===== config.mk =====
export PLATFORM = ihp-sg13g2
export DESIGN_NAME = fetch_queue
export DESIGN_NICKNAME = d
export VERILOG_FILES = /design/src/rtl/fetch_queue.sv
export SDC_FILE = /design/constraint.sdc
export NUM_CORES = 1
export LEC_CHECK = 0
export ABC_AREA = 1
export BUFFER_PORTS_ARGS = -buffer_cell sg13g2_buf_2
export CORE_MARGIN = 30
export CORE_UTILIZATION = 25
export CTS_CLUSTER_DIAMETER = 100
export DETAILED_ROUTE_END_ITERATION = 8
export GPL_TIMING_DRIVEN = 0
export PLACE_DENSITY = 0.47
export RECOVER_POWER = 50
export REMOVE_ABC_BUFFERS = 1
export SLEW_MARGIN = 20
export SYNTH_ARGS = -nofsm -noshare
export SYNTH_HDL_FRONTEND = slang
export SYNTH_SLANG_ARGS = --single-unit

===== constraint.sdc =====
create_clock -name clk -period 1.7 [get_ports clk]
set_input_delay 0.34 -clock clk [delete_from_list [all_inputs] [get_ports clk]]
set_output_delay 0.34 -clock clk [all_outputs]
set_load 0.03 [all_outputs]

===== src/rtl/fetch_queue.sv =====
`default_nettype none
// +--------------------------------------------------------------------------+
// | fetch_queue : LC-3b fetch front end (fetch PC, memory read handshake,    |
// |               DEPTH-entry instruction FIFO, redirect/flush).             |
// | Optional macro FETCH_PERF_EN adds saturating fetch/flush counters.       |
// | Revision    : 1.0                                                        |
// +--------------------------------------------------------------------------+
module fetch_queue #(
   parameter int               WIDTH    = 16,
   parameter int               DEPTH    = 4,
   parameter logic [WIDTH-1:0] RESET_PC = '0,
   parameter int               PC_INC   = 2
) (
   input  logic             clk,
   input  logic             rst_n,
   output logic             mem_read,
   output logic [WIDTH-1:0] mem_address,
   input  logic [WIDTH-1:0] mem_rdata,
   input  logic             mem_resp,
   input  logic             redirect,
   input  logic [WIDTH-1:0] redirect_pc,
   output logic             ir_valid,
   input  logic             ir_ready,
   output logic [WIDTH-1:0] ir_out,
   output logic [WIDTH-1:0] ir_pc
`ifdef FETCH_PERF_EN
   ,
   output logic [31:0]      perf_fetch_cnt,
   output logic [31:0]      perf_flush_cnt
`endif
);

   localparam int                 PTR_W = $clog2(DEPTH);
   localparam int                 CNT_W = PTR_W + 1;
   localparam logic [CNT_W-1:0]   FULL  = CNT_W'(DEPTH);
   localparam logic [WIDTH-1:0]   INC   = WIDTH'(PC_INC);

   typedef enum logic [1:0] {
      S_IDLE  = 2'd0,
      S_REQ   = 2'd1,
      S_DRAIN = 2'd2
   } state_t;

   state_t             state_q, state_d;
   logic               mem_read_q, mem_read_d;
   logic [WIDTH-1:0]   addr_q, addr_d;
   logic [WIDTH-1:0]   fpc_q, fpc_d;
   logic [PTR_W-1:0]   rd_ptr_q, rd_ptr_d;
   logic [PTR_W-1:0]   wr_ptr_q, wr_ptr_d;
   logic [CNT_W-1:0]   count_q, count_d, count_mid;
   logic               ir_valid_q, ir_valid_d;
   logic [WIDTH-1:0]   ir_out_q, ir_out_d;
   logic [WIDTH-1:0]   ir_pc_q, ir_pc_d;
   logic [2*WIDTH-1:0] fifo_q [DEPTH];
   logic               push, pop;
   logic [WIDTH-1:0]   fpc_inc;

   always_comb begin
      push       = (state_q == S_REQ) && mem_resp && !redirect;
      pop        = ir_valid_q && ir_ready && !redirect;
      fpc_inc    = fpc_q + INC;
      count_mid  = count_q - CNT_W'(pop);

      rd_ptr_d   = rd_ptr_q;
      wr_ptr_d   = wr_ptr_q;
      count_d    = count_q;
      ir_valid_d = ir_valid_q;
      ir_out_d   = ir_out_q;
      ir_pc_d    = ir_pc_q;

      if (redirect) begin
         rd_ptr_d   = '0;
         wr_ptr_d   = '0;
         count_d    = '0;
         ir_valid_d = 1'b0;
      end else begin
         rd_ptr_d   = rd_ptr_q + PTR_W'(pop);
         wr_ptr_d   = wr_ptr_q + PTR_W'(push);
         count_d    = count_mid + CNT_W'(push);
         ir_valid_d = (count_d != '0);
         // Head comes from storage unless the FIFO drained and the new word bypasses it.
         if (count_mid != '0) begin
            {ir_pc_d, ir_out_d} = fifo_q[rd_ptr_d];
         end else if (push) begin
            ir_pc_d  = fpc_q;
            ir_out_d = mem_rdata;
         end
      end

      state_d    = state_q;
      mem_read_d = mem_read_q;
      addr_d     = addr_q;
      fpc_d      = fpc_q;

      case (state_q)
         S_IDLE: begin
            if (redirect) begin
               fpc_d = redirect_pc;
            end else if (count_q < FULL) begin
               state_d    = S_REQ;
               mem_read_d = 1'b1;
               addr_d     = fpc_q;
            end
         end
         S_REQ: begin
            if (redirect) begin
               fpc_d = redirect_pc;
               if (mem_resp) begin
                  addr_d = redirect_pc;
               end else begin
                  state_d = S_DRAIN;
               end
            end else if (mem_resp) begin
               fpc_d  = fpc_inc;
               addr_d = fpc_inc;
               if (count_d >= FULL) begin
                  state_d    = S_IDLE;
                  mem_read_d = 1'b0;
               end
            end
         end
         S_DRAIN: begin
            // The outstanding response belongs to a flushed stream; wait it out, then drop it.
            if (redirect) begin
               fpc_d = redirect_pc;
            end
            if (mem_resp) begin
               if (redirect) begin
                  state_d    = S_IDLE;
                  mem_read_d = 1'b0;
               end else begin
                  state_d = S_REQ;
                  addr_d  = fpc_q;
               end
            end
         end
         default: begin
            state_d    = S_IDLE;
            mem_read_d = 1'b0;
         end
      endcase
   end

   always_ff @(posedge clk or negedge rst_n) begin
      if (!rst_n) begin
         state_q    <= S_IDLE;
         mem_read_q <= 1'b0;
         addr_q     <= RESET_PC;
         fpc_q      <= RESET_PC;
         rd_ptr_q   <= '0;
         wr_ptr_q   <= '0;
         count_q    <= '0;
         ir_valid_q <= 1'b0;
         ir_out_q   <= '0;
         ir_pc_q    <= '0;
      end else begin
         state_q    <= state_d;
         mem_read_q <= mem_read_d;
         addr_q     <= addr_d;
         fpc_q      <= fpc_d;
         rd_ptr_q   <= rd_ptr_d;
         wr_ptr_q   <= wr_ptr_d;
         count_q    <= count_d;
         ir_valid_q <= ir_valid_d;
         ir_out_q   <= ir_out_d;
         ir_pc_q    <= ir_pc_d;
      end
   end

   always_ff @(posedge clk) begin
      if (push) begin
         fifo_q[wr_ptr_q] <= {fpc_q, mem_rdata};
      end
   end

   assign mem_read    = mem_read_q;
   assign mem_address = addr_q;
   assign ir_valid    = ir_valid_q;
   assign ir_out      = ir_out_q;
   assign ir_pc       = ir_pc_q;

`ifdef FETCH_PERF_EN
   logic [31:0] perf_fetch_q, perf_fetch_d;
   logic [31:0] perf_flush_q, perf_flush_d;

   always_comb begin
      perf_fetch_d = perf_fetch_q;
      perf_flush_d = perf_flush_q;
      if (push && (perf_fetch_q != 32'hFFFF_FFFF)) begin
         perf_fetch_d = perf_fetch_q + 32'd1;
      end
      if (redirect && (perf_flush_q != 32'hFFFF_FFFF)) begin
         perf_flush_d = perf_flush_q + 32'd1;
      end
   end

   always_ff @(posedge clk or negedge rst_n) begin
      if (!rst_n) begin
         perf_fetch_q <= '0;
         perf_flush_q <= '0;
      end else begin
         perf_fetch_q <= perf_fetch_d;
         perf_flush_q <= perf_flush_d;
      end
   end

   assign perf_fetch_cnt = perf_fetch_q;
   assign perf_flush_cnt = perf_flush_q;
`endif

endmodule
`default_nettype wire


[Word level (Yosys, flattened, before mapping)]
Memory sizes are Yosys's and may differ from the RTL's.
Cells that the tools add are included.
Word-level totals
  register bits: 75
  bits in writable memories: 128
  memories kept: 1
Memory list
  fifo_q: depth 4, width 32, rd ports 1, clocked after Yosys merged registers in 0, wr ports 1, line 54  | logic [2*WIDTH-1:0] fifo_q [DEPTH];
Cells by class
  multiplexer cells: 38
  bitwise gates (word level): 1
  $add $sub $neg: 5
  magnitude comparators: 2
  reduce and logical (&&, ||, !) cells: 17
  equal/unequal tests: 14
Operator list (count)
  $mux W16: 13
  $pmux W16 S3: 1
  $pmux W16 S2: 1
  $mux W2: 9
  $add A16 B2 Y16 const B: 1
  $ne A2 B2 Y1 const B: 7
  $reduce_and A6 Y1: 2
  $mux W1: 11
  $reduce_bool A3 Y1: 3
  $reduce_and A7 Y1: 1
  $ne A3 B3 Y1 const B: 2
  $pmux W2 S3: 1
  $add A2 B1 Y2: 2
  $logic_and A1 B1 Y1: 4
  $ne A2 B1 Y1 const B: 2
  $reduce_bool A2 Y1: 2
  $add A3 B1 Y3: 1
  $ge A3 B3 Y1 const B: 1
  $lt A3 B3 Y1 const B: 1
  $mux W3: 1
  $ne A3 B2 Y1 const B: 1
  $pmux W1 S3: 1
  $reduce_and A3 Y1: 1
  $sub A3 B1 Y3: 1
  other kinds (7): 7

[Longest topological paths before layout]
Gate-level depths: netlist of the first run.
  depth in word-level cells: 10
  mapped depth: 13
  gate-level depth less buffers: 12

[Worst setup path before layout of the first run]
No wires, ideal clock.
  path type: input-to-reg
  start point: input redirect
  end point: register ir_out_q[0], in the netlist ir_out[0]
  slack: 0.216 ns
  data arrival time: 1.356 ns
  stages on the path: 10
  data required time: 1.572 ns
  cell sequence: inv_1 > nand3_1 > xor2_1 > nand2_1 > buf_1 > a21oi_1 > buf_1 > buf_1 > a21oi_1 > a22oi_1
Between the ends
  cells in the longest elaborated chain, start to end: 6
  elaborated cells on any way between the ends: 11
RTL lines
  from (decl): line 20  | input logic redirect,
  $logic_not A1 Y1: line 59, 60
  $logic_and A1 B1 Y1: line 60  | pop = ir_valid_q && ir_ready && !redirect;
  $sub A3 B1 Y3: line 62  | count_mid = count_q - CNT_W'(pop);
  $reduce_bool A3 Y1: line 82  | if (count_mid != '0) begin
  $reduce_bool A2 Y1 (no line)
  $reduce_and A2 Y1 (no line)
  to (signal assigned): line 165  | ir_out_q <= ir_out_d;
  to (decl): line 52  | logic [WIDTH-1:0] ir_out_q, ir_out_d;
Parallel ways exist; a longest one is shown, timed or not.
A chain may end at the register's enable or synchronous reset.

[Worst setup path after layout of the first run]
  start point: register state_q[1]
  end point: memory fifo_q[3][15] (netlist name)
Between the ends
  cells in the longest elaborated chain, start to end: 5
RTL lines
  from (decl): line 44  | state_t state_q, state_d;
  from (signal assigned): line 157  | state_q <= state_d;
  $eq A2 B1 Y1: line 59  | push = (state_q == S_REQ) && mem_resp && !redirect;
  $logic_and A1 B1 Y1 (2 in series): line 59
  $mux W1: line 171  | if (push) begin
  $mux W1 (not written as such): line 172  | fifo_q[wr_ptr_q] <= {fpc_q, mem_rdata};
  to (decl): line 54
Every way passes these cells.

==> results by group, run 1 <==
Status
  • Outcome: complete, no violations

Die
  • Core region area: 68,480 um^2
  • Initial core utilization: 0.2530
  • # IOs: 87
  • # Taps: 0
  • Die area: 104,500 um^2
  • DIE HEIGHT: 323.3 um
  • # rows: 69
  • Die X: 323.3 um

Clock tree
  • Hold bufs inserted after CTS: 0
  • CTS Sinks: 203
  • Num CTS Buffers: 31
  • Later-pin clock latency in the skew report: 0.31 ns
  • H-tree lvl count: 2
  • CTS root buf: buf_8
  • Clock transition at path regs: 0.03 ns
  • CTS tree: built
  • Max clock buf depth: 3

Min path
  • Hold Path Stages: 2
  • Min-delay src: redirect
  • HP Class: in2reg
  • Hold Path Sink: rd_ptr_q[1]

Final layout
  • Final core occ: 0.3153
  • Layout cell share with drive strength beyond 1: 0.1249
  • Area Growth Syn to Fin: 24.62%
  • Nets: 1,468
  • # diodes: 0

STA
  • Period minus WS final: 1.685 ns
  • Worst Tran Pin Value: 0.3971 ns
  • Final Skew: 0.005955 ns
  • Setup Viol. Count Final: 0
  • RSZ-0062 raised after global routing: true
  • Max Slew Vio Count: 0
  • Fin. Hold Viols: 0
  • Upper clock frequency limit: 593.4 MHz
  • Max-fanout violation count: 0
  • Slew headroom: 0.8416
  • Part of the cycle the worst path needs: 0.9912
  • Setup WS post-layout: 0.01491 ns

Setup path
  • CP startpoint kind: register
  • Reg2reg setup slack: 0.01 ns
  • Critical Path, Cell by Cell: inv_2 > nand2_1 > nor2_2 > buf_4 > buf_8 > nand2_1 > nor2_2 > nand2_1 > buf_1 > buf_2 > buf_4 > buf_1 > o21ai_1
  • FF-to-FF path depth: 13
  • Most frequent CP cell: nand2_1
  • Cell family with most CP delay: buffers and inverters
  • Reg2reg end: fifo_q[3][15]
  • CP max stage delay: 0.21 ns
  • WS Path Type: reg2reg
  • Crit path buf inv count: 7
  • Crit. End Element: register
  • CP arrival: 1.85 ns
  • Crit path max fanout: 8
  • Worst EP required: 1.87 ns
  • Worst path slowest cell: dfrbpq_1
  • Critical R2R Launch: state_q[1]

Power and ir drop
  • Sw Ratio: 0.2907
  • Pwr Density: 882.2 nW/um^2
  • Sw Pwr: 5.537 mW
  • Tot Pwr: 19.05 mW
  • Pleak: 3026 nW
  • Clk pwr share: 0.216
  • Worst ir drop on vdd: 9.417 mV
  • Int Pwr: 13.51 mW
  • Sequential power share: 0.510
  • Combinational power share: 0.274

Synth
  • Mapped cell area: 17,330 um^2
  • Yosys top cell area share: 0.5741
  • Area contributors post-synth: dfrbpq_1 57%, o21ai_1 11%, nand2_1 7.0%
  • FF+latch count, synth: 203
  • Post-Syn Instances: 1,105
  • Post-synthesis cell type count: 24
  • Syn Area/Cell: 15.68 um^2
  • Yosys top cell by area: dfrbpq_1
  • Ys Warns: 1
  • Post-synthesis sequential area ratio: 0.5741

Drt
  • Vias per cell: 5.894
  • Pre-antenna DRT Iters: 4
  • Uppermost layer routed: Metal4
  • DRC viols: 0
  • DR WL Metal4: 1078 um
  • Vias: 8,446
  • WL Metal2: 22,870 um
  • Routed wl Metal3: 22,270 um
  • WL final: 46,210 um
  • Final antenna-violating net count: 0
  • Wire per inst: 32.25 um
  • Initial DRC count: 301

Flow run
  • Max-cap violation count: 0

Placement
  • Number of port buffers: 86
  • Worst Setup Slack post-DPL: -1.290 ns
  • Placer Congestion: 0.5040
  • Final HPWL DP: 34,910 um

Global routing
  • Total track usage: 0.05776
  • GRT Residual Overflow: 0
  • Initial antenna violation count: 0
  • First-pass GRT wire length: 67,640 um
  • Vias in the first global route: 8,842
  • Pin count of the biggest net entering global routing: 9
[power by group through the flow]
stage	sequential (mW)	combinational [mW]	clock (mW)
after floorplan	10.1	2.44	0
after global placement	9.77	4.68	0
after detailed placement	9.77	4.90	0
after CTS	9.73	5.24	4.17
after global routing	9.85	5.92	4.33
final	9.71	5.23	4.11
[registers in the layout, summed over array words and instances (netlist names)]
register,cells
mem_read,1
wr_ptr_q,2
state_q,2
count_q,3
ir_pc,16
ir_out,16
mem_address,16
fpc_q,16
ir_valid,1
fifo_q,128
rd_ptr_q,2
[area by class of cell]
type,count,area [um^2]
Clock buffer,34,1412
Clock inverter,1,7.258
Fill cell,4609,46890
Inverter,162,932.6
Multi-Input combinational cell,662,5946
Sequential cell,203,9952
Tie cell,128,929.0
Timing Repair Buffer,243,2413
[cell families after synthesis]
| group | Yosys count | share of synthesized area |
|---|---|---|
| xor+xnor | 4 | 0.003352 |
| flops | 203 | 0.5741 |
| compound gates | 395 | 0.2174 |
| other cells | 1 | 0.0004189 |
| simple gates | 263 | 0.1202 |
| buf+inv | 239 | 0.08452 |
[cells in the final DEF (no fill, tap or decap), types with 12 or more instances in the layout]
cell / synthesis / layout
a221oi_1: 12 / 12
nand3_1: 53 / 53
dfrbpq_1: 203 / 199
a21oi_1: 113 / 111
o21ai_1: 208 / 208
a22oi_1: 58 / 58
buf_4: 0 / 34
nand2_1: 167 / 163
inv_1: 157 / 150
buf_2: 8 / 60
buf_1: 69 / 131
buf_8: 0 / 24
buf_16: 0 / 28
nor2_1: 26 / 23
tiehi: 1 / 128
[through the flow]
stage,hold WS [ns],setup TNS [ns],std cells,area (um^2)
global route,0.1918,-7.797,1433,21590
floorplan,0.2679,-165.60,1155,17670
global placement,0.2782,-512.31,1241,18450
finish,0.2213,0,1433,21590
detailed placement,0.2808,-140.06,1370,19390
CTS,0.1918,0,1418,21320
[timing repair]
item                       in CTS  in global routing
pin swaps                       9                 10
setup buffers                  18                 16
setup endpoints to repair     193                150
resized for setup             110                 56
[metal layers]
layer | vias to the layer above | GRT usage
Metal5 | - | 0
Metal4 | 0 | 0.0004901
Metal3 | 99 | 0.1018
Metal2 | 3946 | 0.1314
Metal1 | 4401 | -
[synthesized netlist by cell type]
master / instances
a21o_1: 4
a21oi_1: 113
a221oi_1: 12
a22oi_1: 58
and3_1: 2
buf_1: 69
buf_2: 8
dfrbpq_1: 203
inv_1: 157
inv_2: 5
nand2_1: 167
nand2_2: 3
nand2b_1: 3
nand3_1: 53
nand3b_1: 2
nand4_1: 2
nor2_1: 26
nor2_2: 1
nor3_1: 1
nor3_2: 3
o21ai_1: 208
tiehi: 1
xnor2_1: 2
xor2_1: 2
[how the worst max path moves through the flow]
stage	from	to	slack [ns]	depth (start not counted)
final	state_q[1]	fifo_q[3][15]	0.01	13
after global routing	fpc_q[2]	fpc_q[14]	-0.14	13
after CTS	redirect	ir_pc[15]	0.0004	17
after detailed placement	redirect	ir_pc[6]	-1.29	13
after global placement	redirect	ir_out[4]	-4.03	10
after floorplan	redirect	ir_out[0]	-1.58	9
Note: power is estimated with default switching activity, not from simulation.
==> run 2: changes to the inputs <==
GPL_TIMING_DRIVEN = unset   (was 0)
==> run 2 against run 1 <==
Against the previous run:
- core utilization is 0.37 points higher
- first-iteration DRC count fell by 11%
- sequential share of layout area shrank 0.56 points
- clock skew rose by 0.00099 ns
- clock power decreased by 1%
- total power is 0.67% lower
- hold slack worse by 0.0022 ns
- largest cell class unchanged
- global-route usage shrank 0.69 points
- highest routed layer is now Metal5
- register-to-register slack better by 0.11 ns
- critical endpoint is now fpc_q[14]
- cell area is 1.2% higher
==> results by group, run 2 (same netlist as run 1, synthesis figures left out) <==
Status
  • Outcome: complete, no violations

Min path
  • Hold Path Sink: fpc_q[0]
  • Hold Path Stages: 3 (+1)
  • HP Class: in2reg
  • Min-delay src: redirect_pc[0]

Final layout
  • Post-Layout Cell Count: 1,462 (+2.0%)
  • Max reg flops: 128 (unchanged)
  • Fill count: 4,573 (-0.78%)
  • Area Growth Syn to Fin: 26.07%
  • Most flop-heavy register: fifo_q
  • Nets: 1,497 (+2.0%)
  • Most frequent cells in the layout: 208 x o21ai_1, 203 x dfrbpq_1, 166 x nand2_1
  • Layout cell share with drive strength beyond 1: 0.1115 (-0.01342)
  • Most common cell after layout, fill and taps aside: o21ai_1
  • # diodes: 0 (unchanged)

Setup path
  • Critical R2R Launch: fpc_q[2]
  • Reg2reg setup slack: 0.13 ns (+0.11 ns)
  • Worst EP required: 1.87 ns (about the same)
  • Crit. End Element: register
  • Crit path max fanout: 3 (-5)
  • CP arrival: 1.74 ns (-0.11 ns)
  • CP startpoint kind: register
  • Reg2reg end: fpc_q[14]
  • WS Path Type: reg2reg
  • FF-to-FF path depth: 12 (-1)

Clock tree
  • Num CTS Buffers: 31 (unchanged)
  • Max clock buf depth: 3 (unchanged)
  • Later-pin clock latency in the skew report: 0.30 ns (about the same)
  • CTS Sinks: 203 (unchanged)
  • Clock transition at path regs: 0.03 ns (about the same)
  • H-tree lvl count: 2 (unchanged)
  • CTS root buf: buf_8
  • CTS tree: built

Die
  • Core region area: 68,480 um^2 (unchanged)
  • # IOs: 87 (unchanged)
  • # Taps: 0 (unchanged)
  • Initial core utilization: 0.2530 (unchanged)
  • # rows: 69 (unchanged)
  • Die area: 104,500 um^2 (unchanged)
  • DIE HEIGHT: 323.3 um (unchanged)
  • Die X: 323.3 um (unchanged)

STA
  • Part of the cycle the worst path needs: 0.9240 (-0.06727)
  • Slew headroom: 0.8653 (+0.02369)
  • Max-fanout violation count: 0 (unchanged)
  • Fin. Hold Viols: 0 (unchanged)
  • RSZ-0062 raised after global routing: false
  • Max Slew Vio Count: 0 (unchanged)
  • Upper clock frequency limit: 636.6 MHz (+7.3%)
  • Setup Viol. Count Final: 0 (unchanged)
  • Final Skew: 0.006948 ns (+0.0009925 ns)
  • Period minus WS final: 1.571 ns (-0.1144 ns)
  • Setup WS post-layout: 0.1293 ns (+0.1144 ns)
  • Worst Tran Pin Value: 0.3377 ns (-0.05941 ns)

Drt
  • WL final: 41,100 um (-11%)
  • Initial DRC count: 267 (-11%)
  • DRC viols: 0 (unchanged)
  • Final antenna-violating net count: 0 (unchanged)
  • Vias per cell: 5.683 (-3.6%)
  • Pre-antenna DRT Iters: 4 (unchanged)
  • Wire per inst: 28.11 um (-13%)
  • Vias: 8,308 (-1.6%)

Power and ir drop
  • Worst ir drop on vdd: 11.46 mV (+22%)
  • Pwr Density: 866.3 nW/um^2 (-1.8%)
  • Pleak: 3016 nW (-0.35%)

Global routing
  • Initial antenna violation count: 0 (unchanged)
  • Pin count of the biggest net entering global routing: 9 (unchanged)
  • Vias in the first global route: 8,800 (-0.48%)
  • Total track usage: 0.05089 (-0.006869)
  • GRT Residual Overflow: 0 (unchanged)
  • First-pass GRT wire length: 61,260 um (-9.4%)

Placement
  • Final HPWL DP: 32,680 um (-6.4%)
  • Worst Setup Slack post-DPL: -0.2134 ns (+1.077 ns)
  • Placer Congestion: 0.5006 (-0.67%)
  • Dpl cells: 1,426 (+4.1%)
  • Number of port buffers: 86 (unchanged)

Flow run
  • Max-cap violation count: 0 (unchanged)
## run 2: cell types whose count changed in the layout (fill, tap and decap cells not counted), sizes merged
cell / delta
inv: +1
buf: +28
## run 2: where the power goes
| part | internal [mW] | switching [mW] |
|---|---|---|
| Clock | 2.60 | 1.45 |
| Sequential | 9.05 | 0.688 |
| Combinational | 1.86 | 3.26 |
| Total | 13.5 | 5.40 |
## run 2: cell type report
type                            count  area [um^2]  share of cell area
Clock buffer                       33         1388             0.06355
Sequential cell                   203         9945              0.4553
Clock inverter                      2        16.33           0.0007476
Timing Repair Buffer              272         2762              0.1264
Tie cell                          128        929.0             0.04253
Inverter                          162        892.7             0.04087
Multi-Input combinational cell    662         5909              0.2706
## run 2: repair_timing
action,in CTS,in global routing
endpoints found under the setup margin,0,10
resized for setup,0,4
hold buffers,0,0
setup buffers,0,1
## run 2: how the worst max path moves through the flow
stage                         from        end  depth (start not counted)
after CTS                 ir_valid   ir_pc[9]                         14
after floorplan           redirect  ir_out[0]                          9
after detailed placement  redirect   ir_pc[9]                         16
final                     fpc_q[2]  fpc_q[14]                         12
after global routing      fpc_q[2]  fpc_q[13]                         14
after global placement    redirect  ir_out[2]                         14
## run 2: layer usage
metal   wire [um]  global-route usage
Metal3      19900             0.09206
Metal2      20920              0.1132
Metal5          7                   0
Metal4        266                   0
## run 2: stage by stage
step,util,power [mW],hold slack (ns),instance area [um^2],setup TNS [ns]
3_5_place_dp,0.3015,15.18,0.2806,20640,-0.9336
6_report,0.3189,18.92,0.2192,21840,0
2_1_floorplan,-,12.56,0.2679,17670,-165.60
4_1_cts,0.3220,19.29,0.1878,22050,0
3_3_place_gp,0.3014,15.15,0.2774,20640,0
5_1_grt,0.3189,19.96,0.1847,21840,0
## run 2: critical path, stage by stage, from the launching register on
cell and delay [ns]:
dfrbpq_1 0.19, nand2_2 0.09, nor3_2 0.12, nand4_1 0.13, buf_2 0.13, nor3_2 0.08, nand3_1 0.10, buf_4 0.11
nor3_2 0.13, inv_2 0.06, nand2_2 0.03, nand3_1 0.16, o21ai_1 0.12
==> run 3: changes to the inputs <==
CORE_MARGIN = 20   (was 30)
clock period = 1.56 ns   (was 1.7 ns; I/O delays follow)
==> run 3 against run 2 <==
Against the previous run:
- core utilization increased by 0.99 points
- cell area increased by 1.8%
- sequential share of layout area decreased by 0.81 points
- largest power group unchanged
- sequential power increased by 9%
- clock skew decreased by 0.0026 ns
- total power increased by 9.8%
- die area decreased by 12%
- fmax increased by 4.9%
==> results by group, run 3 (same netlist as run 1, synthesis figures left out) <==
Setup path
  • WS Path Type: reg2reg
  • Crit path max fanout: 3 (unchanged)
  • Worst EP required: 1.73 ns (-0.14 ns)
  • CP startpoint kind: register
  • CP max stage delay: 0.18 ns (about the same)
  • Crit. End Element: register
  • Worst path slowest cell: dfrbpq_1
  • CP arrival: 1.66 ns (-0.08 ns)
  • FF-to-FF path depth: 13 (+1)
  • Critical Path, Cell by Cell: nand2_2 > nor3_2 > nand4_1 > buf_4 > nor3_2 > nand3_1 > buf_4 > buf_1 > nor2_1 > inv_1 > nand2_1 > nand3_1 > o21ai_1

Clock tree
  • Later-pin clock latency in the skew report: 0.30 ns (about the same)
  • CTS root buf: buf_8
  • CTS tree: built
  • H-tree lvl count: 2 (unchanged)
  • Hold bufs inserted after CTS: 0 (unchanged)
  • Clock transition at path regs: 0.03 ns (about the same)
  • Max clock buf depth: 3 (unchanged)
  • CTS Sinks: 203 (unchanged)
  • Num CTS Buffers: 31 (unchanged)

Global routing
  • Initial antenna violation count: 0 (unchanged)
  • Vias in the first global route: 8,811 (+0.13%)
  • GRT Residual Overflow: 0 (unchanged)
  • Total track usage: 0.05655 (+0.005658)
  • Pin count of the biggest net entering global routing: 9 (unchanged)
  • First-pass GRT wire length: 61,100 um (-0.27%)

Placement
  • Worst Setup Slack post-DPL: -0.1010 ns (+0.1124 ns)
  • Number of port buffers: 86 (unchanged)
  • Placer Congestion: 0.5285 (+5.6%)
  • Final HPWL DP: 31,700 um (-3.0%)

Die
  • Initial core utilization: 0.2563 (+0.003252)
  • Die X: 303.3 um (-6.2%)
  • # Taps: 0 (unchanged)
  • Core region area: 67,610 um^2 (-1.3%)
  • Die area: 91,960 um^2 (-12%)
  • # IOs: 87 (unchanged)
  • DIE HEIGHT: 303.3 um (-6.2%)
  • # rows: 68 (-1.4%)

Flow run
  • Max-cap violation count: 0 (unchanged)

Final layout
  • # diodes: 0 (unchanged)
  • Layout cell share with drive strength beyond 1: 0.1228 (+0.01133)
  • Most frequent cells in the layout: 208 x o21ai_1, 203 x dfrbpq_1, 169 x buf_1
  • Area Growth Syn to Fin: 28.34%
  • Most flop-heavy register: fifo_q
  • Final core occ: 0.3289 (+0.009923)
  • Most common cell after layout, fill and taps aside: o21ai_1
  • Nets: 1,526 (+1.9%)
  • Max reg flops: 128 (unchanged)

Drt
  • Vias per cell: 5.603 (-1.4%)
  • DRC viols: 0 (unchanged)
  • Initial DRC count: 327 (+22%)
  • Vias: 8,348 (+0.48%)
  • WL final: 39,910 um (-2.9%)
  • WL Metal2: 20,400 um (-2.5%)
  • Pre-antenna DRT Iters: 4 (unchanged)
  • Wire per inst: 26.78 um (-4.7%)
  • DR WL Metal4: 370 um (+39%)
  • Routed wl Metal3: 19,140 um (-3.8%)
  • Final antenna-violating net count: 0 (unchanged)

STA
  • Worst Tran Pin Value: 0.3729 ns (+0.03517 ns)
  • Setup WS post-layout: 0.06287 ns (-0.06640 ns)
  • Setup Viol. Count Final: 0 (unchanged)
  • Period minus WS final: 1.497 ns (-0.07360 ns)
  • RSZ-0062 raised after global routing: true
  • Final hold slack: 0.1926 ns (-0.02662 ns)
  • Slew headroom: 0.8513 (-0.01402)
  • Fin. Hold Viols: 0 (unchanged)
  • Part of the cycle the worst path needs: 0.9597 (+0.03574)
  • Max-fanout violation count: 0 (unchanged)
  • Upper clock frequency limit: 667.9 MHz (+4.9%)
  • Final Skew: 0.004324 ns (-0.002624 ns)
  • Max Slew Vio Count: 0 (unchanged)

Min path
  • HP Class: in2reg
  • Hold Path Stages: 3 (unchanged)

Power and ir drop
  • Sw Pwr: 5.867 mW (+8.6%)
  • Sequential power share: 0.512 (-0.003)
  • Pwr Density: 934.2 nW/um^2 (+7.8%)
  • Combinational power share: 0.272 (about the same)
  • Sw Ratio: 0.2824 (-0.003046)
  • Pleak: 2947 nW (-2.3%)
  • Worst ir drop on vdd: 13.98 mV (+22%)
  • Int Pwr: 14.90 mW (+10%)
  • Clk pwr share: 0.216 (+0.002)

Status
  • Outcome: complete, no violations
## run 3: what timing repair did
item	in CTS	in global routing
setup endpoints to repair	0	70
hold endpoints to repair	0	0
setup buffers	0	4
gates resized for setup	0	11
## run 3: metal layers
metal / vias up / share of wire / GRT usage
Metal1: 4513 / - / -
Metal5: - / 0 / 0
Metal4: 0 / 0.0093 / 0.0007386
Metal2: 3760 / 0.51 / 0.1285
Metal3: 75 / 0.48 / 0.09948
## run 3: worst paths after layout
kind	startpoint	to	slack, ns
max in group asynchronous	rst_n	fpc_q[10]	0.52
min in group asynchronous	rst_n	count_q[0]	0.51
worst min register to register	fifo_q[2][11]	fifo_q[2][11]	0.29
worst max-delay path	fpc_q[2]	fpc_q[13]	0.06
worst min-delay path	redirect_pc[0]	fpc_q[0]	0.19
worst max register to register	fpc_q[2]	fpc_q[13]	0.06
## run 3: area by class of cell
cell class                      count  area, um^2
Inverter                          162       890.9
Sequential cell                   203        9945
Fill cell                        4480       45380
Multi-Input combinational cell    662        5931
Timing Repair Buffer              301        3106
Tie cell                          128       929.0
Clock buffer                       34        1433
## run 3: power groups by stage
stage | logic (mW) | registers, mW | clock network [mW]
2_1_floorplan | 2.66 | 11.0 | 0
3_3_place_gp | 5.84 | 10.7 | 0
3_5_place_dp | 5.87 | 10.7 | 0
4_1_cts | 5.90 | 10.7 | 4.56
5_1_grt | 6.35 | 10.8 | 4.75
6_report | 5.65 | 10.6 | 4.49
## run 3: stage by stage
step	cell area [um^2]	setup TNS (ns)	total power [mW]	instances
after detailed placement	20910	-1.459	16.62	1453
after CTS	22350	0	21.15	1487
after global routing	22240	-7.355	21.93	1490
after floorplan	17670	-185.66	13.69	1155
final	22240	0	20.77	1490
after global placement	20910	-1.810	16.57	1453
## run 3: worst max-delay path, delay by kind of cell, from the launching register on
kind	cells	cell delay, ns
AOI/OAI and AO/OA	1	0.12
buffers and inverters	4	0.32
DFF	1	0.18
and+or+nand+nor	8	0.73
